This run uses the ASAP7 PDK with modified .lib files. The gates' delay, capacitance and power values were changed, so the results differ from those of the original ASAP7. The other PDK files (.lef, .gds, wire RC) are unchanged.

## config.mk

```make
export PLATFORM = asap7
export DESIGN_NAME = seq_alu_mul_flat
export DESIGN_NICKNAME = d
export VERILOG_FILES = /design/src/rtl/seq_alu_mul_if.sv /design/src/rtl/seq_alu_mul.sv /design/src/flat_wrapper.sv
export SDC_FILE = /design/constraint.sdc
export NUM_CORES = 1
export LEC_CHECK = 0
export BUFFER_PORTS_ARGS = -buffer_cell BUFx2_ASAP7_75t_R
export CORE_MARGIN = 1.5
export CORE_UTILIZATION = 65
export CORNER = TC
export CTS_BUF_LIST = BUFx4_ASAP7_75t_R BUFx8_ASAP7_75t_R
export DETAILED_ROUTE_END_ITERATION = 12
export GPL_TIMING_DRIVEN = 0
export HOLD_SLACK_MARGIN = 8.0
export PLACE_DENSITY = 0.84
export SYNTH_ARGS = -nofsm -noshare
export SYNTH_HDL_FRONTEND = slang
export SYNTH_SLANG_ARGS = --single-unit
export TC_NLDM_LIB_FILES = /design/modified/asap7sc7p5t_AO_RVT_TT_nldm_211120.lib /design/modified/asap7sc7p5t_INVBUF_RVT_TT_nldm_220122.lib /design/modified/asap7sc7p5t_OA_RVT_TT_nldm_211120.lib /design/modified/asap7sc7p5t_SIMPLE_RVT_TT_nldm_211120.lib /design/modified/asap7sc7p5t_SEQ_RVT_TT_nldm_220123.lib
```

## constraint.sdc

```tcl
# times in ps, capacitances in fF
create_clock -name clk -period 1264 [get_ports clk]
set_input_delay 252.8 -clock clk [delete_from_list [all_inputs] [get_ports clk]]
set_output_delay 252.8 -clock clk [all_outputs]
set_load 5 [all_outputs]
```

## src/rtl/seq_alu_mul_if.sv

```systemverilog
// Control-unit <-> ALU handshake bundle: request operands in, result/status out.
interface seq_alu_mul_if #(
    parameter int unsigned WIDTH = 16
);
    logic             start;
    logic [3:0]       op;
    logic [WIDTH-1:0] a;
    logic [WIDTH-1:0] b;
    logic             busy;
    logic             done;
    logic [WIDTH-1:0] result_lo;
    logic [WIDTH-1:0] result_hi;
    logic [3:0]       flags;

    modport master (
        output start, op, a, b,
        input  busy, done, result_lo, result_hi, flags
    );

    modport slave (
        input  start, op, a, b,
        output busy, done, result_lo, result_hi, flags
    );
endinterface

```

## src/rtl/seq_alu_mul.sv

```systemverilog
// Registered ALU with single-cycle arith/logic/shift ops and an iterative
// shift-add multiplier (unsigned MUL, signed MLS) producing a 2*WIDTH product.
module seq_alu_mul #(
    parameter int unsigned WIDTH = 16
) (
    input  logic          clk,
    input  logic          rst,
    seq_alu_mul_if.slave  bus
);
    localparam int unsigned CNT_W = $clog2(WIDTH) + 1;

    localparam logic [3:0] OP_MOV = 4'h0;
    localparam logic [3:0] OP_ADD = 4'h1;
    localparam logic [3:0] OP_ADC = 4'h2;
    localparam logic [3:0] OP_SUB = 4'h3;
    localparam logic [3:0] OP_SBC = 4'h4;
    localparam logic [3:0] OP_AND = 4'h5;
    localparam logic [3:0] OP_OR  = 4'h6;
    localparam logic [3:0] OP_XOR = 4'h7;
    localparam logic [3:0] OP_INV = 4'h8;
    localparam logic [3:0] OP_TWC = 4'h9;
    localparam logic [3:0] OP_INC = 4'hA;
    localparam logic [3:0] OP_DEC = 4'hB;
    localparam logic [3:0] OP_LSR = 4'hC;
    localparam logic [3:0] OP_ASR = 4'hD;
    localparam logic [3:0] OP_MUL = 4'hE;
    localparam logic [3:0] OP_MLS = 4'hF;

    typedef enum logic [1:0] {
        S_IDLE,
        S_MUL,
        S_DONE
    } state_t;

    state_t state, next_state;

    logic [CNT_W-1:0]   cnt;
    logic [WIDTH-1:0]   mcand;
    logic [2*WIDTH-1:0] prod;
    logic               mul_neg;

    logic               busy_q, done_q;
    logic [WIDTH-1:0]   lo_q, hi_q;
    logic [3:0]         flags_q;  // {V,C,N,Z}

    logic accept_single, accept_mul, step, finish;
    logic busy_nx, done_nx;

    logic [WIDTH-1:0]   add_x, add_y;
    logic               add_ci, use_add;
    logic [WIDTH:0]     add_sum;
    logic               add_v;
    logic [WIDTH-1:0]   alu_r;
    logic               alu_c, alu_v;

    logic               is_mls, a_neg, b_neg;
    logic [WIDTH-1:0]   mag_a, mag_b;
    logic [WIDTH:0]     mstep_add, mstep_sum;
    logic [2*WIDTH-1:0] step_prod, mul_final;

    // Single-cycle datapath: every carry-producing op routes through one adder.
    always_comb begin
        add_x   = '0;
        add_y   = '0;
        add_ci  = 1'b0;
        use_add = 1'b0;
        alu_r   = '0;
        alu_c   = flags_q[2];
        alu_v   = 1'b0;
        case (bus.op)
            OP_MOV: alu_r = bus.a;
            OP_ADD: begin add_x = bus.a;  add_y = bus.b;  use_add = 1'b1; end
            OP_ADC: begin add_x = bus.a;  add_y = bus.b;  add_ci = flags_q[2]; use_add = 1'b1; end
            OP_SUB: begin add_x = bus.a;  add_y = ~bus.b; add_ci = 1'b1; use_add = 1'b1; end
            OP_SBC: begin add_x = bus.a;  add_y = ~bus.b; add_ci = flags_q[2]; use_add = 1'b1; end
            OP_AND: alu_r = bus.a & bus.b;
            OP_OR:  alu_r = bus.a | bus.b;
            OP_XOR: alu_r = bus.a ^ bus.b;
            OP_INV: alu_r = ~bus.a;
            OP_TWC: begin add_x = ~bus.a; add_ci = 1'b1; use_add = 1'b1; end
            OP_INC: begin add_x = bus.a;  add_ci = 1'b1; use_add = 1'b1; end
            OP_DEC: begin add_x = bus.a;  add_y = '1;    use_add = 1'b1; end
            OP_LSR: begin alu_r = {1'b0, bus.a[WIDTH-1:1]};           alu_c = bus.a[0]; end
            OP_ASR: begin alu_r = {bus.a[WIDTH-1], bus.a[WIDTH-1:1]}; alu_c = bus.a[0]; end
            default: alu_r = '0;
        endcase
        add_sum = {1'b0, add_x} + {1'b0, add_y} + (WIDTH+1)'(add_ci);
        add_v   = (add_x[WIDTH-1] == add_y[WIDTH-1]) && (add_sum[WIDTH-1] != add_x[WIDTH-1]);
        if (use_add) begin
            alu_r = add_sum[WIDTH-1:0];
            alu_c = add_sum[WIDTH];
            alu_v = add_v;
        end
    end

    // Multiplier operand conditioning and one shift-add step.
    always_comb begin
        is_mls    = (bus.op == OP_MLS);
        a_neg     = is_mls & bus.a[WIDTH-1];
        b_neg     = is_mls & bus.b[WIDTH-1];
        mag_a     = a_neg ? (~bus.a + WIDTH'(1)) : bus.a;
        mag_b     = b_neg ? (~bus.b + WIDTH'(1)) : bus.b;
        mstep_add = prod[0] ? {1'b0, mcand} : '0;
        mstep_sum = {1'b0, prod[2*WIDTH-1:WIDTH]} + mstep_add;
        step_prod = {mstep_sum, prod[WIDTH-1:1]};
        mul_final = mul_neg ? (~step_prod + (2*WIDTH)'(1)) : step_prod;
    end

    always_ff @(posedge clk or posedge rst) begin
        if (rst) state <= S_IDLE;
        else     state <= next_state;
    end

    // Next state and control strobes; the last multiply step writes results directly.
    always_comb begin
        next_state    = state;
        accept_single = 1'b0;
        accept_mul    = 1'b0;
        step          = 1'b0;
        finish        = 1'b0;
        case (state)
            S_IDLE: begin
                if (bus.start) begin
                    if (bus.op >= OP_MUL) begin
                        accept_mul = 1'b1;
                        next_state = S_MUL;
                    end else begin
                        accept_single = 1'b1;
                    end
                end
            end
            S_MUL: begin
                step = 1'b1;
                if (cnt == CNT_W'(WIDTH - 1)) begin
                    finish     = 1'b1;
                    next_state = S_DONE;
                end
            end
            S_DONE:  next_state = S_IDLE;
            default: next_state = S_IDLE;
        endcase
        busy_nx = (next_state == S_MUL);
        done_nx = accept_single | finish;
    end

    always_ff @(posedge clk or posedge rst) begin
        if (rst) begin
            busy_q  <= 1'b0;
            done_q  <= 1'b0;
            lo_q    <= '0;
            hi_q    <= '0;
            flags_q <= '0;
            cnt     <= '0;
            mcand   <= '0;
            prod    <= '0;
            mul_neg <= 1'b0;
        end else begin
            busy_q <= busy_nx;
            done_q <= done_nx;
            if (accept_single) begin
                lo_q    <= alu_r;
                hi_q    <= '0;
                flags_q <= {alu_v, alu_c, alu_r[WIDTH-1], (alu_r == '0)};
            end
            if (accept_mul) begin
                mcand   <= mag_a;
                prod    <= {{WIDTH{1'b0}}, mag_b};
                mul_neg <= a_neg ^ b_neg;
                cnt     <= '0;
            end
            if (step) begin
                prod <= step_prod;
                cnt  <= cnt + CNT_W'(1);
            end
            if (finish) begin
                lo_q    <= mul_final[WIDTH-1:0];
                hi_q    <= mul_final[2*WIDTH-1:WIDTH];
                flags_q <= {1'b0, flags_q[2], mul_final[2*WIDTH-1], (mul_final == '0)};
            end
        end
    end

    assign bus.busy      = busy_q;
    assign bus.done      = done_q;
    assign bus.result_lo = lo_q;
    assign bus.result_hi = hi_q;
    assign bus.flags     = flags_q;
endmodule
```

## src/flat_wrapper.sv

```systemverilog
// flat-port wrapper written by rule: the top's interface ports become plain ports
module seq_alu_mul_flat 
#(
    parameter int unsigned WIDTH = 16
)
  (clk, rst, bus_start, bus_op, bus_a, bus_b, bus_busy, bus_done, bus_result_lo, bus_result_hi, bus_flags);
  seq_alu_mul_if #(.WIDTH(WIDTH)) bus_i ();
  input  logic clk;
  input  logic rst;
  input wire logic [$bits(bus_i.start)-1:0] bus_start;
  input wire logic [$bits(bus_i.op)-1:0] bus_op;
  input wire logic [$bits(bus_i.a)-1:0] bus_a;
  input wire logic [$bits(bus_i.b)-1:0] bus_b;
  output wire logic [$bits(bus_i.busy)-1:0] bus_busy;
  output wire logic [$bits(bus_i.done)-1:0] bus_done;
  output wire logic [$bits(bus_i.result_lo)-1:0] bus_result_lo;
  output wire logic [$bits(bus_i.result_hi)-1:0] bus_result_hi;
  output wire logic [$bits(bus_i.flags)-1:0] bus_flags;
  assign bus_i.start = bus_start;
  assign bus_i.op = bus_op;
  assign bus_i.a = bus_a;
  assign bus_i.b = bus_b;
  assign bus_busy = bus_i.busy;
  assign bus_done = bus_i.done;
  assign bus_result_lo = bus_i.result_lo;
  assign bus_result_hi = bus_i.result_hi;
  assign bus_flags = bus_i.flags;
  seq_alu_mul #(.WIDTH(WIDTH)) u_core (.clk(clk), .rst(rst), .bus(bus_i));
endmodule
```

## asap7_excerpts/config.mk

```make
# Excerpt of asap7/config.mk
# A value set with ?= is a default, which the design's own settings replace.
export DONT_USE_CELLS          = *x1p*_ASAP7* *xp*_ASAP7*
export DONT_USE_CELLS          += SDF* ICG*
export IO_PLACER_H             ?= M4
export IO_PLACER_V             ?= M5
export MIN_ROUTING_LAYER       ?= M2
export MIN_CLK_ROUTING_LAYER   ?= M4
export MAX_ROUTING_LAYER       ?= M7
```

## asap7_excerpts/tech.lef

```lef
# Excerpt of asap7/lef/asap7_tech_1x_201209.lef
LAYER M1
  TYPE ROUTING ;
  DIRECTION VERTICAL ;
  PITCH 0.036 ;
  WIDTH 0.018 ;
END M1
LAYER M2
  TYPE ROUTING ;
  DIRECTION HORIZONTAL ;
  WIDTH 0.018 ;
  PITCH 0.045 0.036 ;
END M2
LAYER M3
  TYPE ROUTING ;
  DIRECTION VERTICAL ;
  PITCH 0.036 ;
  WIDTH 0.018 ;
END M3
LAYER M4
  TYPE ROUTING ;
  DIRECTION HORIZONTAL ;
  PITCH 0.048 ;
  WIDTH 0.024 ;
END M4
LAYER M5
  TYPE ROUTING ;
  DIRECTION VERTICAL ;
  PITCH 0.048 ;
  WIDTH 0.024 ;
END M5
LAYER M6
  TYPE ROUTING ;
  DIRECTION HORIZONTAL ;
  PITCH 0.064 ;
  WIDTH 0.032 ;
END M6
LAYER M7
  TYPE ROUTING ;
  DIRECTION VERTICAL ;
  PITCH 0.064 ;
  WIDTH 0.032 ;
  TYPE ROUTING ;
  DIRECTION VERTICAL ;
END M7
# Excerpt of asap7/lef/asap7sc7p5t_28_R_1x_220121a.lef
SITE asap7sc7p5t
  CLASS CORE ;
  SIZE 0.054 BY 0.270 ;
END asap7sc7p5t
```

## asap7_excerpts/setRC.tcl

```tcl
# Excerpt of asap7/setRC.tcl
# Resistance in kohm and capacitance in fF, per um of wire. Final timing uses extracted values instead.
set_layer_rc -layer M2 -resistance 4.62311E-02 -capacitance 1.84542E-01
set_layer_rc -layer M3 -resistance 3.63251E-02 -capacitance 1.53955E-01
set_layer_rc -layer M4 -resistance 2.03083E-02 -capacitance 1.89434E-01
set_layer_rc -layer M5 -resistance 1.93005E-02 -capacitance 1.71593E-01
set_layer_rc -layer M6 -resistance 1.18619E-02 -capacitance 1.76146E-01
set_layer_rc -layer M7 -resistance 1.25311E-02 -capacitance 1.47030E-01
set_wire_rc -signal -resistance 3.23151E-02 -capacitance 1.73323E-01
set_wire_rc -clock -resistance 5.13971E-02 -capacitance 1.44549E-01
```

## asap7_excerpts/modified/cells.lib

```liberty
/* Modified .lib (not the original ASAP7 values) */
/* Excerpt of the modified library that the flow read. It holds, for a selection of cell families,
   the type with the most instances after synthesis of run 1. Some cells of the worst setup path
   after layout of run 1 are included. Delay tables are given for some arcs of that path, cut to the
   rows and columns near its slews and loads. Where several tables fit an arc's edges, the slowest
   sets its delay; tables that set no delay on this path are left out. Further tables are examples,
   with their first few index points only. Units and nominal conditions, the same in each file, are
   given once. Other cells, attributes and tables are omitted. */
/* /design/modified/asap7sc7p5t_AO_RVT_TT_nldm_211120.lib (modified) */
library (asap7sc7p5t_AO_RVT_TT_nldm_211120) {
  delay_model : table_lookup;
  capacitive_load_unit (1,ff);
  leakage_power_unit : "1pW";
  time_unit : "1ps";
  voltage_unit : "1V";
  nom_voltage : 0.7;
  lu_table_template (delay_template_7x7_x1) {
    variable_1 : input_net_transition;
    variable_2 : total_output_net_capacitance;
  }
  power_lut_template (power_template_7x7_x1) {
    variable_1 : input_transition_time;
    variable_2 : total_output_net_capacitance;
  }
  cell (AO21x1_ASAP7_75t_R) {
    area : 0.08748;
    leakage_power () {
      value : 154.093;
    }
    pin (Y) {
      direction : output;
      function : "(A1 * A2) + (B)";
      internal_power () {
        related_pin : "B";
        when : "(!A1 * !A2)";
        rise_power (power_template_7x7_x1) {
          index_1 ("5, 10, 20");
          index_2 ("0.72, 1.44, 2.88");
          values ( \
            "0.125329, 0.130356, 0.134472", \
            "0.120171, 0.124914, 0.129181", \
            "0.115117, 0.119114, 0.124498" \
          );
        }
      }
    }
    pin (A1) {
      direction : input;
      capacitance : 0.43926;
    }
    pin (A2) {
      direction : input;
      capacitance : 0.450316;
    }
    pin (B) {
      direction : input;
      capacitance : 0.450882;
    }
  }
  cell (AO32x1_ASAP7_75t_R) {
    area : 0.11664;
    pin (Y) {
      direction : output;
      function : "(A1 * A2 * A3) + (B1 * B2)";
      timing () {
        related_pin : "B1";
        timing_sense : positive_unate;
        timing_type : combinational;
        when : "(A1 * A2 * !A3 * B2)";
        cell_rise (delay_template_7x7_x1) {
          index_1 ("5, 10, 20");
          index_2 ("2.88, 5.76");
          values ( \
            "47.1529, 63.9969", \
            "49.3824, 66.2441", \
            "53.7228, 70.595" \
          );
        }
      }
    }
    pin (A1) {
      direction : input;
      capacitance : 0.396895;
    }
    pin (A2) {
      direction : input;
      capacitance : 0.329329;
    }
    pin (A3) {
      direction : input;
      capacitance : 0.367608;
    }
    pin (B1) {
      direction : input;
      capacitance : 0.35001;
    }
    pin (B2) {
      direction : input;
      capacitance : 0.316895;
    }
  }
}
/* /design/modified/asap7sc7p5t_INVBUF_RVT_TT_nldm_220122.lib (modified) */
library (asap7sc7p5t_INVBUF_RVT_TT_nldm_211120) {
  lu_table_template (delay_template_7x7_x1) {
    variable_1 : input_net_transition;
    variable_2 : total_output_net_capacitance;
  }
  cell (BUFx2_ASAP7_75t_R) {
    area : 0.0729;
    leakage_power () {
      value : 223.739;
    }
    pin (Y) {
      direction : output;
      function : "A";
      timing () {
        related_pin : "A";
        timing_sense : positive_unate;
        timing_type : combinational;
        cell_rise (delay_template_7x7_x1) {
          index_1 ("5, 10");
          index_2 ("1.44, 2.88");
          values ( \
            "16.2821, 19.47", \
            "17.9913, 21.1121" \
          );
        }
      }
    }
    pin (A) {
      direction : input;
      capacitance : 0.528936;
    }
  }
  cell (INVx1_ASAP7_75t_R) {
    area : 0.04374;
    leakage_power () {
      value : 53.7167;
    }
    pin (Y) {
      direction : output;
      function : "!A";
      timing () {
        related_pin : "A";
        timing_sense : negative_unate;
        timing_type : combinational;
        cell_fall (delay_template_7x7_x1) {
          index_1 ("10, 20, 40, 80");
          index_2 ("1.44, 2.88, 5.76, 11.52");
          values ( \
            "14.4266, 21.0683, 34.2919, 60.7206", \
            "18.9915, 26.1304, 39.3297, 65.8866", \
            "25.3081, 34.9081, 49.7696, 76.1901", \
            "33.6794, 47.1392, 66.9423, 96.6114" \
          );
        }
      }
    }
    pin (A) {
      direction : input;
      capacitance : 0.489743;
    }
  }
}
/* /design/modified/asap7sc7p5t_OA_RVT_TT_nldm_211120.lib (modified) */
library (asap7sc7p5t_OA_RVT_TT_nldm_211120) {
  lu_table_template (delay_template_7x7_x1) {
    variable_1 : input_net_transition;
    variable_2 : total_output_net_capacitance;
  }
  cell (OA211x2_ASAP7_75t_R) {
    area : 0.11664;
    pin (Y) {
      direction : output;
      function : "(A1 * B * C) + (A2 * B * C)";
      timing () {
        related_pin : "C";
        timing_sense : positive_unate;
        timing_type : combinational;
        when : "(A1 * A2 * B)";
        cell_fall (delay_template_7x7_x1) {
          index_1 ("20, 40, 80");
          index_2 ("1.44, 2.88");
          values ( \
            "48.4196, 53.1048", \
            "57.2401, 61.9184", \
            "73.705, 78.4594" \
          );
        }
      }
    }
    pin (A1) {
      direction : input;
      capacitance : 0.390474;
    }
    pin (A2) {
      direction : input;
      capacitance : 0.413526;
    }
    pin (B) {
      direction : input;
      capacitance : 0.31505;
    }
    pin (C) {
      direction : input;
      capacitance : 0.323563;
    }
  }
  cell (OA21x2_ASAP7_75t_R) {
    area : 0.10206;
    leakage_power () {
      value : 232.947;
    }
    pin (Y) {
      direction : output;
      function : "(A1 * B) + (A2 * B)";
    }
    pin (A1) {
      direction : input;
      capacitance : 0.443747;
    }
    pin (A2) {
      direction : input;
      capacitance : 0.467913;
    }
    pin (B) {
      direction : input;
      capacitance : 0.458123;
    }
  }
}
/* /design/modified/asap7sc7p5t_SIMPLE_RVT_TT_nldm_211120.lib (modified) */
library (asap7sc7p5t_SIMPLE_RVT_TT_nldm_211120) {
  lu_table_template (delay_template_7x7_x1) {
    variable_1 : input_net_transition;
    variable_2 : total_output_net_capacitance;
  }
  power_lut_template (power_template_7x7_x1) {
    variable_1 : input_transition_time;
    variable_2 : total_output_net_capacitance;
  }
  cell (AND2x2_ASAP7_75t_R) {
    area : 0.08748;
    leakage_power () {
      value : 115.335;
    }
    pin (Y) {
      direction : output;
      function : "(A * B)";
      timing () {
        related_pin : "B";
        timing_sense : positive_unate;
        timing_type : combinational;
        cell_rise (delay_template_7x7_x1) {
          index_1 ("40, 80");
          index_2 ("1.44, 2.88");
          values ( \
            "32.9797, 37.1226", \
            "40.5956, 44.7836" \
          );
        }
      }
    }
    pin (A) {
      direction : input;
      capacitance : 0.381828;
    }
    pin (B) {
      direction : input;
      capacitance : 0.415794;
    }
  }
  cell (FAx1_ASAP7_75t_R) {
    area : 0.20412;
    pin (CON) {
      direction : output;
      function : "(!A * !B) + (!A * !CI) + (!B * !CI)";
      timing () {
        related_pin : "A";
        timing_sense : negative_unate;
        timing_type : combinational;
        when : "(B * !CI)";
        cell_rise (delay_template_7x7_x1) {
          index_1 ("20, 40");
          index_2 ("0.72, 1.44, 2.88, 5.76");
          values ( \
            "20.3521, 25.2368, 34.8995, 54.131", \
            "24.748, 29.8277, 39.5417, 58.7477" \
          );
        }
      }
    }
    pin (SN) {
      direction : output;
      function : "(A * B * !CI) + (A * !B * CI) + (!A * B * CI) + (!A * !B * !CI)";
    }
    pin (A) {
      direction : input;
      capacitance : 1.79042;
    }
    pin (B) {
      direction : input;
      capacitance : 1.95678;
    }
    pin (CI) {
      direction : input;
      capacitance : 1.46457;
    }
  }
  cell (MAJx2_ASAP7_75t_R) {
    area : 0.13122;
    leakage_power () {
      value : 153.38;
    }
    pin (Y) {
      direction : output;
      function : "(A * B) + (A * C) + (B * C)";
    }
    pin (A) {
      direction : input;
      capacitance : 0.585666;
    }
    pin (B) {
      direction : input;
      capacitance : 1.10516;
    }
    pin (C) {
      direction : input;
      capacitance : 0.93983;
    }
  }
  cell (NAND2x1_ASAP7_75t_R) {
    area : 0.08748;
    leakage_power () {
      value : 80.2872;
    }
    pin (Y) {
      direction : output;
      function : "(!A) + (!B)";
      timing () {
        related_pin : "A";
        timing_sense : negative_unate;
        timing_type : combinational;
        cell_rise (delay_template_7x7_x1) {
          index_1 ("5, 10");
          index_2 ("0.72, 1.44");
          values ( \
            "10.9997, 14.1418", \
            "12.818, 16.0632" \
          );
        }
      }
    }
    pin (A) {
      direction : input;
      capacitance : 0.742637;
    }
    pin (B) {
      direction : input;
      capacitance : 0.742748;
    }
  }
  cell (NOR2x1_ASAP7_75t_R) {
    area : 0.08748;
    leakage_power () {
      value : 79.6009;
    }
    pin (Y) {
      direction : output;
      function : "(!A * !B)";
      timing () {
        related_pin : "A";
        timing_sense : negative_unate;
        timing_type : combinational;
        cell_rise (delay_template_7x7_x1) {
          index_1 ("5, 10, 20");
          index_2 ("0.72, 1.44");
          values ( \
            "8.35653, 10.8827", \
            "9.71036, 12.2565", \
            "11.8598, 14.693" \
          );
        }
      }
    }
    pin (A) {
      direction : input;
      capacitance : 0.670911;
    }
    pin (B) {
      direction : input;
      capacitance : 0.681511;
    }
  }
  cell (OR3x1_ASAP7_75t_R) {
    area : 0.08748;
    leakage_power () {
      value : 84.9564;
    }
    pin (Y) {
      direction : output;
      function : "(A) + (B) + (C)";
      timing () {
        related_pin : "A";
        timing_sense : positive_unate;
        timing_type : combinational;
        cell_rise (delay_template_7x7_x1) {
          index_1 ("5, 10");
          index_2 ("0.72, 1.44, 2.88");
          values ( \
            "19.0257, 23.4019, 31.7184", \
            "21.422, 25.7899, 34.1195" \
          );
        }
      }
    }
    pin (A) {
      direction : input;
      capacitance : 0.532358;
    }
    pin (B) {
      direction : input;
      capacitance : 0.497756;
    }
    pin (C) {
      direction : input;
      capacitance : 0.498013;
    }
  }
  cell (TIEHIx1_ASAP7_75t_R) {
    area : 0.04374;
    leakage_power () {
      value : 0.710235;
    }
    pin (H) {
      direction : output;
      function : "1";
    }
  }
  cell (XNOR2x2_ASAP7_75t_R) {
    area : 0.16038;
    leakage_power () {
      value : 222.345;
    }
    pin (Y) {
      direction : output;
      function : "(A * B) + (!A * !B)";
      internal_power () {
        related_pin : "B";
        when : "!A";
        rise_power (power_template_7x7_x1) {
          index_1 ("5, 10, 20");
          index_2 ("1.44, 2.88, 5.76");
          values ( \
            "0.41134, 0.417924, 0.424394", \
            "0.408015, 0.414326, 0.420559", \
            "0.403118, 0.409429, 0.416016" \
          );
        }
      }
    }
    pin (A) {
      direction : input;
      capacitance : 0.87539;
    }
    pin (B) {
      direction : input;
      capacitance : 0.846313;
    }
  }
  cell (XOR2x2_ASAP7_75t_R) {
    area : 0.16038;
    pin (Y) {
      direction : output;
      function : "(A * !B) + (!A * B)";
      timing () {
        related_pin : "B";
        timing_sense : positive_unate;
        timing_type : combinational;
        when : "!A";
        cell_rise (delay_template_7x7_x1) {
          index_1 ("20, 40, 80");
          index_2 ("1.44, 2.88");
          values ( \
            "35.4225, 40.5128", \
            "40.7828, 45.9269", \
            "49.2045, 54.4886" \
          );
        }
      }
    }
    pin (A) {
      direction : input;
      capacitance : 0.828753;
    }
    pin (B) {
      direction : input;
      capacitance : 0.874828;
    }
  }
}
/* /design/modified/asap7sc7p5t_SEQ_RVT_TT_nldm_220123.lib (modified) */
library (asap7sc7p5t_SEQ_RVT_TT_nldm_220123) {
  lu_table_template (delay_template_7x7) {
    variable_1 : input_net_transition;
    variable_2 : total_output_net_capacitance;
  }
  power_lut_template (passive_power_template_7x1) {
    variable_1 : input_transition_time;
  }
  cell (DFFASRHQNx1_ASAP7_75t_R) {
    area : 0.37908;
    leakage_power () {
      value : 375.122;
    }
    pin (QN) {
      direction : output;
      function : "IQN";
      timing () {
        related_pin : "CLK";
        timing_sense : non_unate;
        timing_type : rising_edge;
        cell_rise (delay_template_7x7) {
          index_1 ("5, 10");
          index_2 ("0.72, 1.44");
          values ( \
            "42.0545, 46.3075", \
            "43.4688, 47.7204" \
          );
        }
      }
    }
    pin (CLK) {
      direction : input;
      capacitance : 0.41198;
      internal_power () {
        when : "(!D * !RESETN * !SETN * !QN)";
        rise_power (passive_power_template_7x1) {
          index_1 ("5, 10, 20");
          values ( \
            "0.259004, 0.256185, 0.251451" \
          );
        }
      }
    }
    pin (D) {
      direction : input;
      capacitance : 0.499894;
    }
    pin (RESETN) {
      direction : input;
      capacitance : 0.658413;
    }
    pin (SETN) {
      direction : input;
      capacitance : 0.960711;
    }
    ff (IQN,IQNN) {
      clear : "!SETN";
      clocked_on : "CLK";
      next_state : "!D";
      preset : "!RESETN";
    }
  }
}
```

The following results are with the modified .lib, not the original.
; Word level (Yosys, flattened, before mapping)
; Cells that the tools add are included.
[word_totals]
register_bits = 94
word_cells = 101
[classes]
n_addsub = 7
reduce_logical = 16
muxes = 36
bitwise_logic = 11
n_lt_le_gt_ge = 1
n_eq_ne = 19
[op_table]
columns = cell, count
row1 = 2-to-1 mux 16 bit, 8
row2 = case mux 16 bit (7 select lines), 1
row3 = 2-to-1 mux 32 bit, 3
row4 = case mux 16 bit (3 select lines), 1
row5 = "adder 16 x 1 -> 16 bit, second input constant", 2
row6 = "adder 32 x 1 -> 32 bit, second input constant", 1
row7 = zero test 32 bit, 1
row8 = NOT 16 bit, 2
row9 = NOT 32 bit, 1
row10 = case mux 16 bit (2 select lines), 1
row11 = "== test 4 bit, second input constant", 7
row12 = adder 16 x 16 -> 17 bit, 1
row13 = adder 16 x 17 -> 17 bit, 1
row14 = adder 17 x 1 -> 17 bit, 1
row15 = AND 16 bit, 1
row16 = "== test 4 x 3 -> 1 bit, second input constant", 4
row17 = zero test 16 bit, 1
row18 = OR 16 bit, 1
row19 = bitwise XOR 16 bit, 1
row20 = 2-to-1 mux 1 bit, 13
row21 = 2-to-1 mux 5 bit, 2
row22 = "== test 4 x 2 -> 1 bit, second input constant", 2
row23 = 2-to-1 mux 4 bit, 2
row24 = OR reduction 2 bit, 4
row25 = 22 further kinds, 28

; Depth between registers and ports, before layout
; Gate-level depths: netlist of run 1.
[logic_depth]
ltp_word = 10
mapped_depth = 20

; Worst setup path after synthesis of run 1
; Ideal clock, no wire load.
[synth_timing]
path_kind = input -> register
startpoint = input port bus_op[3]
endpoint = register u_core.flags_q[0], in the netlist u_core.bus.flags[0]
n_path_buf = 3
setup_ps = 16.7
t_arrival_ps = 853.9
cell_stages = 18
setup_slack_ps = 393.4
path_cell_list = INVx1 BUFx2 BUFx2 BUFx2 OA211x2 AO21x1 FAx1 INVx1 FAx1 AND2x2 AO32x1 OA211x2 AND4x1 AND3x1 AND4x1 AND5x1 AND5x1 OA31x2
[synth_between]
elab_chain_cells = 9
[synth_rtl]
columns = element, line_no
row1 = from (decl), flat_wrapper.sv:11  ; input wire logic [$bits(bus_i.op)-1:0] bus_op;
row2 = "== test 4 x 1 -> 1 bit, or another cell as far along", seq_alu_mul.sv:70  ; case (bus.op)
row3 = OR reduction 6 bit (no line) / OR reduction 2 bit (equally long branches), --
row4 = case mux 16 bit (2 select lines) / case mux 16 bit (3 select lines) (equally long branches), seq_alu_mul.sv:70
row5 = adder 16 x 16 -> 17 bit, seq_alu_mul.sv:87  ; add_sum = {1'b0, add_x} + {1'b0, add_y} + (WIDTH+1)'(add_ci);
row6 = adder 17 x 1 -> 17 bit, seq_alu_mul.sv:87
row7 = 2-to-1 mux 16 bit, seq_alu_mul.sv:89  ; if (use_add) begin
row8 = zero test 16 bit, seq_alu_mul.sv:163  ; flags_q <= {alu_v, alu_c, alu_r[WIDTH-1], (alu_r == '0)};
row9 = 2-to-1 mux 4 bit, seq_alu_mul.sv:160  ; if (accept_single) begin
row10 = 2-to-1 mux 4 bit, seq_alu_mul.sv:175  ; if (finish) begin
row11 = to (signal assigned), seq_alu_mul.sv:163
row12 = to (signal assigned), seq_alu_mul.sv:178  ; flags_q <= {1'b0, flags_q[2], mul_final[2*WIDTH-1], (mul_final == '0)};
row13 = to (decl), seq_alu_mul.sv:44  ; logic [3:0] flags_q;
; Parallel ways exist; a longest one is shown, timed or not. The select of a mux whose other input is x is not followed.
; A chain may end at the register's enable or synchronous reset.

; Worst setup path in the final report of run 1
; Same ends and word-level chain as after synthesis.

; Use of the excerpt's cells after synthesis of run 1
[synth_cell_usage]
columns = cell_type, count, total_area_um2
row1 = AO21x1, 123, 10.760
row2 = BUFx2, 99, 7.217
row3 = INVx1, 96, 4.199
row4 = DFFASRHQNx1, 93, 35.254
row5 = OR3x1, 81, 7.086
row6 = XNOR2x2, 73, 11.708
row7 = NAND2x1, 70, 6.124
row8 = OA21x2, 68, 6.940
row9 = AND2x2, 60, 5.249
row10 = NOR2x1, 56, 4.899
row11 = OA211x2, 39, 4.549
row12 = XOR2x2, 36, 5.774
row13 = AO32x1, 26, 3.033
row14 = MAJx2, 5, 0.656
row15 = FAx1, 3, 0.612
row16 = TIEHIx1, 1, 0.044
row17 = types not in the excerpt (28), 323, 40.387
row18 = total, 1252, 154.490

; Cell delays on the worst setup path of the routed design of run 1
; Loads are pin plus wire capacitance. Wire resistance can move a delay away from a plain table lookup.
[layout_path_start]
path_kind = input -> register
input_arrival_ps = 252.8
[layout_path_arcs]
columns = cell_type, arc, edge_in_out, input_wire_delay_ps, input_slew_ps, fanout, output_load_fF, arc_delay_ps
row1 = BUFx2, A->Y, rise->rise, 0.0, 0.1, 4, 2.26, 16.4
row2 = INVx1, A->Y, rise->fall, 0.1, 13.6, 7, 5.81, 36.0
row3 = BUFx2, A->Y, fall->fall, 0.5, 62.0, 10, 7.47, 44.1
row4 = BUFx2, A->Y, fall->fall, 0.3, 30.6, 10, 9.46, 38.9
row5 = BUFx2, A->Y, fall->fall, 1.6, 37.4, 10, 7.71, 38.3
row6 = OA211x2, C->Y, fall->fall, 1.4, 31.5, 1, 0.52, 50.5
row7 = AO21x1, B->Y, fall->fall, 0.0, 14.2, 1, 1.93, 39.3
row8 = FAx1, CI->CON, fall->rise, 0.3, 26.4, 1, 0.76, 21.7
row9 = INVx1, A->Y, rise->fall, 0.0, 31.6, 2, 2.81, 30.6
row10 = FAx1, A->CON, fall->rise, 0.3, 36.9, 3, 1.84, 31.8
row11 = AND2x2, B->Y, rise->rise, 0.2, 45.1, 1, 0.48, 31.2
row12 = AO32x1, B1->Y, rise->rise, 0.0, 10.0, 4, 3.08, 50.4
row13 = OA21x2, A1->Y, rise->rise, 0.2, 48.2, 1, 1.11, 36.9
row14 = AO21x1, A1->Y, rise->rise, 0.1, 13.3, 3, 2.94, 39.4
row15 = XOR2x2, B->Y, rise->rise, 0.5, 43.1, 1, 0.49, 38.0
row16 = AND3x1, C->Y, rise->rise, 0.0, 12.2, 2, 3.23, 40.8
row17 = AND5x1, B->Y, rise->rise, 0.5, 39.3, 1, 0.55, 49.2
row18 = AND5x1, E->Y, rise->rise, 0.0, 18.0, 1, 1.13, 49.7
row19 = OA31x2, A2->Y, rise->rise, 0.2, 22.5, 1, 0.61, 33.3
[layout_capture]
t_arrival_ps = 975.5
t_required_ps = 1311.8
setup_slack_ps = 336.4

The following results are with the modified .lib, not the original.
==> results of run 1 <==
## critical path: cells and delay by family
kind	cells	cell delay (ps)
fa+ha+maj	2	53
compound gates	6	250
xor+xnor	1	38
buf+inv	6	204
simple gates	4	171
## registers in the layout, summed over array words and instances, names as in the netlist
| register | count |
|---|---|
| u_core.bus.done | 1 |
| u_core.bus.flags | 4 |
| u_core.bus.result_hi | 16 |
| u_core.bus.result_lo | 16 |
| u_core.cnt | 5 |
| u_core.mcand | 16 |
| u_core.mul_neg | 1 |
| u_core.prod | 32 |
| u_core.state | 2 |
## metrics by stage
step	setup slack, ps	power (W)	util (%)
after floorplan	393	0.000540	-
after global placement	295	0.000602	71.6
after detailed placement	288	0.000610	71.9
after CTS	354	0.000654	72.8
after global routing	326	0.000682	72.8
final	336	0.000657	72.8
## power groups by stage
stage               clock [W]  sequential, W  combinational [W]
floorplan                   0       0.000160           0.000379
global placement            0       0.000166           0.000436
detailed placement          0       0.000167           0.000443
CTS                 0.0000454       0.000164           0.000444
global route        0.0000482       0.000167           0.000467
finish              0.0000449       0.000165           0.000448
## cells in the mapped netlist (22+ instances only)
cell | instances | area (µm²)
AO21x1 | 123 | 10.8
AOI211x1 | 23 | 4.02
AND3x1 | 44 | 3.85
NOR2x1 | 56 | 4.90
AND2x2 | 60 | 5.25
AOI21x1 | 25 | 2.92
AO32x1 | 26 | 3.03
DFFASRHQNx1 | 93 | 35.3
OA21x2 | 68 | 6.94
OR3x1 | 81 | 7.09
OAI21x1 | 53 | 6.18
OA211x2 | 39 | 4.55
AND4x1 | 22 | 2.25
BUFx2 | 99 | 7.22
XNOR2x2 | 73 | 11.7
NAND2x1 | 70 | 6.12
INVx1 | 96 | 4.20
OR2x2 | 27 | 2.36
XOR2x2 | 36 | 5.77
## final timing paths
path	start	end	slack (ps)	cells past startpoint
max	bus_op[3]	u_core.bus.flags[0]$_DFFE_PP0P_	336	19
min	u_core.mcand[15]$_DFFE_PP0P_	u_core.mcand[15]$_DFFE_PP0P_	53	1
max reg2reg	u_core.prod[0]$_DFFE_PP0P_	u_core.bus.flags[0]$_DFFE_PP0P_	506	17
min reg2reg	u_core.mcand[15]$_DFFE_PP0P_	u_core.mcand[15]$_DFFE_PP0P_	53	1
max in group asynchronous	rst	u_core.mcand[2]$_DFFE_PP0P_	973	3
min in group asynchronous	rst	u_core.bus.flags[0]$_DFFE_PP0P_	211	2
## kinds of logic (layout without fill, tap and decap cells)
group                    after synthesis  after routing  share of synthesized area (%)
AO/OA/AOI/OAI                        446            446                           33.8
XOR/XNOR                             113            113                           11.8
adder cells (fa/ha/maj)                8              8                          0.821
buffers and inverters                202            286                           7.84
flip-flops                            93             93                           22.8
other                                  1             93                         0.0283
AND/OR/NAND/NOR                      389            389                           23.0
## layer usage
layer  GRT usage, %  up-vias
M7                0        -
M6                0        0
M5             2.74        2
M4             3.35       88
M3             27.0     1131
M2             33.0     6998
M1                -     4705
## area by class of cell
class / instances / area [µm²] / area share, %
buffer: 104 / 7.80 / 4.60
clock buffer: 9 / 0.919 / 0.542
clock inverter: 7 / 1.22 / 0.723
inverter: 98 / 4.34 / 2.56
multi-input combinational: 956 / 107 / 63.2
sequential: 93 / 35.3 / 20.8
tap: 112 / 3.27 / 1.93
tie: 93 / 4.07 / 2.40
timing repair buffer: 68 / 5.45 / 3.22
==> flow_summary.ini, run 1 <==
[status]
outcome = completed

[place]
place.gp.congestion = 0.637
placedInstanceArea_um2 = 167
dp.cells = 1524
io_buffers = 66
dp_hpwl_um = 3170

[global_route]
grt_max_degree = 39
grt_pass1_wl_um = 5970
grt_pass1_vias = 11122
track_usage_pct = 13.5
globalRouteOverflowTotal = 0

[timing]
rsz0062_at_grt = false
hold_viol = 0
hold_ws_ps = 52.7
relSlewSlack_pct = 49.2
worst_slew_pin_slew_ps = 163
period_needed_ps = 928
setup_viol = 0
period_share_pct = 73.4
drv_slew = 0
clock.fmax_ghz = 1.08
tns_ps = 0
fin_skew_ps = 5.63

[floorplanning]
dieHeight_um = 18.4
top_level_ports = 77
die_w_um = 18.4
initial_core_util_pct = 66.4
rows = 56
die_area_um2 = 339
core_um2 = 233

[worst_setup_path]
cp.required_ps = 1312
end_kind = register
start_kind = input pin
max_stage_delay_ps = 50
worstSetupPathType = in -> reg
slowest_stage = OA211x2
crit_path_cell_trace = BUFx2, INVx1, BUFx2, BUFx2, BUFx2, OA211x2, AO21x1, FAx1, INVx1, FAx1, AND2x2, AO32x1, OA21x2, AO21x1, XOR2x2, AND3x1, AND5x1, AND5x1, OA31x2
critPathArrivalTime_ps = 975
crit_top_cell = BUFx2
crit_fanout = 10

[route]
num_vias = 12924
routed-wl-m3_um = 1890
drt_iter0_drc = 476
drt-m2-wl_um = 1290
final_antenna_net_count = 0
drtPass1Iterations = 4
route.detailed.drc = 0
wirelength_um = 3940
via_per_inst = 8.39
post_drt_wl_per_cell_um = 2.56
dr_wl_m4_um = 643

[cts]
cts.clk_slew.worst_paths_ps = 26
cts_max_level = 3
cts_buffer_depth = 2
clk_latency_ps = 64
cts_inserted_buffers = 9
cts.hold.buffers_added = 0
cts_tree = done
post-cts-setup-buffers = 0
cts_sinks = 93
root_buffer = BUFx4
cts_resized = 0

[hold_path]
hold_class = reg -> reg

[power]
leakage_nw = 149
power_switching_w = 0.000306
switching_share_pct = 46.6
p_per_area_mw_per_mm2 = 3880
peakVddDrop_mv = 1.78
power_frac_comb_pct = 68.1
power_frac_clock_pct = 6.8
power_frac_seq_pct = 25.0
p_int_w = 0.000351

[yosys]
synth_ff_type = DFFASRHQNx1
ys_types = 44
synth_area_um2 = 154
yosys_warnings = 1
synth_seq_cells = 93
syn_avg_cell_area_um2 = 0.123
ys_async_sr_fraction_pct = 100
syn_inst = 1252
yosysSeqAreaShare_pct = 22.8

[cells_and_area]
postLayoutCellArea_um2 = 169
stdcell_count = 1540
final_cell_mix = 165 x BUFx2, 123 x AO21x1, 95 x INVx1, 93 x DFFASRHQNx1, 93 x TIEHIx1
final_common_cell = BUFx2
drive_above_1_share_pct = 36.3
finish.net_count = 1465
n_fill_cell = 1263
area_delta_synth_final_pct = 9.65
antenna_cells = 0

[flow_run]
drv_cap = 0
Power figures use the tool's default switching activity.
==> run 2: changes to the inputs <==
--- a/config.mk
+++ b/config.mk
@@ -7,13 +7,13 @@
 export LEC_CHECK = 0
 export BUFFER_PORTS_ARGS = -buffer_cell BUFx2_ASAP7_75t_R
 export CORE_MARGIN = 1.5
-export CORE_UTILIZATION = 65
+export CORE_UTILIZATION = 63
 export CORNER = TC
 export CTS_BUF_LIST = BUFx4_ASAP7_75t_R BUFx8_ASAP7_75t_R
 export DETAILED_ROUTE_END_ITERATION = 12
 export GPL_TIMING_DRIVEN = 0
 export HOLD_SLACK_MARGIN = 8.0
-export PLACE_DENSITY = 0.84
+export PLACE_DENSITY = 0.82
 export SYNTH_ARGS = -nofsm -noshare
 export SYNTH_HDL_FRONTEND = slang
 export SYNTH_SLANG_ARGS = --single-unit
==> constraint.sdc (replaced) <==
# times in ps, capacitances in fF
create_clock -name clk -period 960 [get_ports clk]
set_input_delay 192 -clock clk [delete_from_list [all_inputs] [get_ports clk]]
set_output_delay 192 -clock clk [all_outputs]
set_load 5 [all_outputs]
The following results are with the modified .lib, not the original.
==> run 2 against run 1 <==
  * Sequential share of layout area decreased by 0.12 points
  * Clock power increased by 47%
  * Final cell count increased by 0.13%
  * Combinational power increased by 31%
  * Wire length decreased by 0.10%
  * Setup slack got worse by 230 ps
  * Count of clock-buffer cells in the layout unchanged
  * Non-clock buffer count unchanged
  * Critical path type unchanged
==> flow_summary.ini, run 2 (synthesized netlist as in run 1, its figures left out) <==
[status]
outcome = completed

[worst_setup_path]
crit_top_cell = BUFx2
start_kind = input pin
crit_fanout = 10
max_stage_delay_ps = 51
r2r_start = u_core.prod[0]$_DFFE_PP0P_
worst_r2r_path_depth = 15
worstSetupPathType = in -> reg
cp.required_ps = 1010
slowest_stage = OA211x2
crit_path_cell_trace = BUFx2, INVx1, BUFx2, BUFx2, BUFx2, OA211x2, AO21x1, FAx1, INVx1, FAx1, AND2x2, AO32x1, OA21x2, AO21x1, XOR2x2, AND3x1, AND5x1, AND5x1, OA31x2
end_kind = register
critPathArrivalTime_ps = 907
reg2reg_slack_ps = 204
r2r_end = u_core.bus.flags[0]$_DFFE_PP0P_

[route]
wirelength_um = 3930
num_vias = 12980
dr_wl_m4_um = 625
drt_iter0_drc = 369
post_drt_wl_per_cell_um = 2.55
final_antenna_net_count = 0
via_per_inst = 8.42
route.detailed.drc = 0
drt-m2-wl_um = 1310
routed-wl-m3_um = 1900
drtPass1Iterations = 4

[place]
io_buffers = 66
dp_hpwl_um = 3170
dp_slack_ps = 48.9
place.gp.congestion = 0.665

[timing]
hold_viol = 0
tns_ps = 0
worst_slew_pin_slew_ps = 173
relSlewSlack_pct = 45.8
setup_viol = 0
setup_ws_ps = 103
clock.fmax_ghz = 1.17
drv_slew = 0
period_share_pct = 89.3
rsz0062_at_grt = false
period_needed_ps = 857
fin_skew_ps = 8.78

[cells_and_area]
largest_reg_flops = 32
antenna_cells = 0
drive_above_1_share_pct = 36.3
largest-register = u_core.prod
final_common_cell = BUFx2
final_cell_mix = 165 x BUFx2, 123 x AO21x1, 95 x INVx1, 93 x DFFASRHQNx1, 93 x TIEHIx1
finish.net_count = 1465
area_delta_synth_final_pct = 10.3

[power]
p_per_area_mw_per_mm2 = 5110
peakVddDrop_mv = 2.29
leakage_nw = 149

[hold_path]
hold_start = u_core.cnt[2]$_DFFE_PP0P_
hold_depth = 1
hold_end = u_core.cnt[2]$_DFFE_PP0P_
hold_class = reg -> reg

[global_route]
globalRouteOverflowTotal = 0
grt-busiest-layer = M2
track_usage_pct = 13.4
grt_pass1_wl_um = 5980
use_m3_pct = 27.1
gr-usage-m4_pct = 2.81
grt_max_degree = 38
grt_pass1_vias = 11151
use_m2_pct = 32.7

[cts]
cts_inserted_buffers = 9
post-cts-setup-buffers = 0
cts.hold.buffers_added = 0
cts_max_level = 3
clk_latency_ps = 68
root_buffer = BUFx4
cts_buffer_depth = 2
cts_tree = done
cts.clk_slew.worst_paths_ps = 31
cts_resized = 0
cts_sinks = 93

[floorplanning]
core_um2 = 240
top_level_ports = 77
rows = 57
die_area_um2 = 348
initial_core_util_pct = 64.3
die_w_um = 18.7
dieHeight_um = 18.7

[flow_run]
drv_cap = 0
-- run 2: cell count changes in the layout (fill, tap and decap cells not counted) --
cell          before  now
CKINVDCx10         1    3
CKINVDCx12         0    1
CKINVDCx5p33       1    2
INVx4              3    0
INVx5              0    1
INVx8              2    0
-- run 2: report_power, final --
group          switching [W]  internal, W   total, W  leakage (nW)
sequential         0.0000479     0.000169   0.000217          20.2
clock              0.0000463    0.0000197  0.0000660          3.35
combinational       0.000311     0.000276   0.000588           126
-- run 2: area by class of cell --
type                       count  area (µm²)
clock inverter                 7        2.17
clock buffer                   9       0.919
multi-input combinational    956         107
sequential                    93        35.3
inverter                      98        4.34
fill                        1342        69.8
timing repair buffer          68        5.45
tie                           93        4.07
tap                          114        3.32
buffer                       104        7.80
-- run 2: through the flow --
stage                     cell area, µm²  utilization, %  hold WS, ps  power (W)  cells
after detailed placement             167            69.7         53.7   0.000801   1526
after global placement               167            69.4         52.0   0.000791   1524
after global routing                 170            71.0         54.1   0.000901   1542
after floorplan                      159               -         49.3   0.000711   1344
final                                170            71.0         53.1   0.000870   1542
after CTS                            170            71.0         52.6   0.000865   1542
-- run 2: worst max path at each step --
stage,startpoint,end,slack [ps],cells past startpoint
6_report,bus_op[3],u_core.bus.flags[0]$_DFFE_PP0P_,103,19
4_1_cts,bus_op[3],u_core.bus.flags[0]$_DFFE_PP0P_,117,19
3_5_place_dp,bus_op[3],u_core.bus.flags[0]$_DFFE_PP0P_,49,19
2_1_floorplan,bus_op[3],u_core.bus.flags[0]$_DFFE_PP0P_,150,18
5_1_grt,bus_op[3],u_core.bus.flags[0]$_DFFE_PP0P_,91,19
3_3_place_gp,bus_op[3],u_core.bus.flags[0]$_DFFE_PP0P_,48,19
-- run 2: per-layer routing --
| layer | up-vias | part of all wire, % |
|---|---|---|
| M7 | - | 0 |
| M4 | 91 | 16 |
| M3 | 1177 | 48 |
| M2 | 7009 | 33 |
| M1 | 4703 | - |
| M5 | 0 | 2.7 |
| M6 | 0 | 0 |
-- run 2: worst max-delay path: cells and delay by family --
family / cells / cell delay [ps]
AOI/OAI and AO/OA: 6 / 246
xor gates and xnor gates: 1 / 38
adders and majority gates: 2 / 51
buffers and inverters: 6 / 201
and+or+nand+nor: 4 / 171
==> run 3: changes to the inputs <==
--- a/config.mk
+++ b/config.mk
@@ -5,7 +5,7 @@
 export SDC_FILE = /design/constraint.sdc
 export NUM_CORES = 1
 export LEC_CHECK = 0
-export BUFFER_PORTS_ARGS = -buffer_cell BUFx2_ASAP7_75t_R
+export BUFFER_PORTS_ARGS = -buffer_cell BUFx4_ASAP7_75t_R
 export CORE_MARGIN = 1.5
 export CORE_UTILIZATION = 63
 export CORNER = TC
The following results are with the modified .lib, not the original.
==> run 3 against run 2 <==
  * Core utilization rose by 0.83 points
  * Combinational power rose by 2%
  * Global-route usage rose by 0.25 points
  * Final area rose by 1.2%
  * Clock skew fell by 2.5 ps
  * Worst hold slack got worse by 1.5 ps
  * Setup slack got worse by 8.6 ps
  * Sequential cell count did not move
  * Sequential share of layout area fell by 0.24 points
  * Power rose by 1.1%
  * Die area did not move
==> flow_summary.ini, run 3 (synthesized netlist as in run 1, its figures left out) <==
[status]
outcome = completed

[timing]
hold_viol = 0
rsz0062_at_grt = false
period_share_pct = 90.2
relSlewSlack_pct = 48.4
tns_ps = 0
setup_viol = 0
worst_slew_pin_slew_ps = 165
hold_ws_ps = 51.6
drv_slew = 0
period_needed_ps = 866
fin_skew_ps = 6.25
clock.fmax_ghz = 1.16

[route]
post_drt_wl_per_cell_um = 2.58
via_per_inst = 8.40
drt_iter0_drc = 301
num_vias = 12962
drtPass1Iterations = 4
route.detailed.drc = 0
final_antenna_net_count = 0
wirelength_um = 3990

[cells_and_area]
largest-register = u_core.prod
n_fill_cell = 1377
final_common_cell = AO21x1
postLayoutCellArea_um2 = 172
finish.net_count = 1466
area_delta_synth_final_pct = 11.6
largest_reg_flops = 32
antenna_cells = 0
final_cell_mix = 123 x AO21x1, 99 x BUFx2, 95 x INVx1, 93 x DFFASRHQNx1, 93 x TIEHIx1
drive_above_1_share_pct = 36.4

[global_route]
grt_max_degree = 35
track_usage_pct = 13.6
grt_pass1_wl_um = 6090
globalRouteOverflowTotal = 0
grt_pass1_vias = 11259

[cts]
post-cts-setup-buffers = 0
cts_buffer_depth = 2
cts.clk_slew.worst_paths_ps = 31
clk_latency_ps = 67
cts_inserted_buffers = 9
cts_sinks = 93
cts_max_level = 3
cts_tree = done
root_buffer = BUFx4
cts_resized = 0
cts.hold.buffers_added = 0

[place]
io_buffers = 66
dp_hpwl_um = 3210
placedInstanceArea_um2 = 170
place.gp.congestion = 0.638

[floorplanning]
top_level_ports = 77
dieHeight_um = 18.7
die_area_um2 = 348
core_um2 = 240
initial_core_util_pct = 64.3
rows = 57
die_w_um = 18.7

[worst_setup_path]
crit_fanout = 10
cp.required_ps = 1009
start_kind = input pin
critPathArrivalTime_ps = 915
worstSetupPathType = in -> reg
end_kind = register

[power]
p_per_area_mw_per_mm2 = 5110
peakVddDrop_mv = 2.39
total_power_w = 0.000880
leakage_nw = 157

[hold_path]
hold_class = reg -> reg

[flow_run]
drv_cap = 0
## run 3: cell types whose count changed in the layout (fill, tap and decap cells not counted), sizes merged
cell | previous run | this run
INV | 99 | 100
CKINVDC | 6 | 5
BUF | 181 | 182
## run 3: worst max-delay path, stage by stage
cell	delay, ps
BUFx4	20
INVx1	37
BUFx2	45
BUFx2	38
BUFx2	38
OA211x2	50
AO21x1	37
FAx1	20
INVx1	30
FAx1	32
AND2x2	31
AO32x1	51
OA21x2	36
AO21x1	38
AO21x1	45
AO21x1	40
AO21x1	41
AND5x1	51
OA31x2	34
## run 3: routing by layer
| layer | vias up | global-route usage, % | wire length, µm |
|---|---|---|---|
| M6 | 0 | 0 | 0 |
| M3 | 1132 | 27.8 | 1930 |
| M4 | 76 | 2.71 | 597 |
| M1 | 4706 | - | - |
| M2 | 7048 | 33.6 | 1360 |
| M5 | 0 | 2.18 | 97 |
| M7 | - | 0 | 0 |
## run 3: metrics by stage
stage               worst slack (ps)  std cells  utilization, %
floorplan                        150       1344               -
global placement                47.2       1524            70.2
detailed placement              40.6       1527            70.6
CTS                              109       1543            71.8
global route                    82.0       1543            71.8
finish                          94.4       1543            71.8
## run 3: area by class of cell
type	instances	area (µm²)	area share, %
inverter	98	4.34	2.52
multi-input combinational	956	107	62.1
clock buffer	9	0.919	0.533
sequential	93	35.3	20.4
clock inverter	7	1.97	1.14
buffer	104	7.80	4.52
timing repair buffer	69	7.64	4.43
tie	93	4.07	2.36
tap	114	3.32	1.93
## run 3: power by group
group	switching (W)	total, W	internal (W)
sequential	0.0000477	0.000216	0.000169
clock	0.0000476	0.0000672	0.0000195
combinational	0.000312	0.000597	0.000284
## run 3: path summary, 6_finish.rpt
kind / start / to / cells after the start / slack (ps)
worst max-delay path: bus_op[3] / u_core.bus.flags[0]$_DFFE_PP0P_ / 19 / 94
worst min-delay path: u_core.cnt[2]$_DFFE_PP0P_ / u_core.cnt[2]$_DFFE_PP0P_ / 1 / 52
worst max register to register: u_core.prod[0]$_DFFE_PP0P_ / u_core.bus.flags[0]$_DFFE_PP0P_ / 17 / 197
worst min register to register: u_core.cnt[2]$_DFFE_PP0P_ / u_core.cnt[2]$_DFFE_PP0P_ / 1 / 52
max in group asynchronous: rst / u_core.mcand[2]$_DFFE_PP0P_ / 4 / 731
min in group asynchronous: rst / u_core.bus.result_lo[14]$_DFFE_PP0P_ / 2 / 137
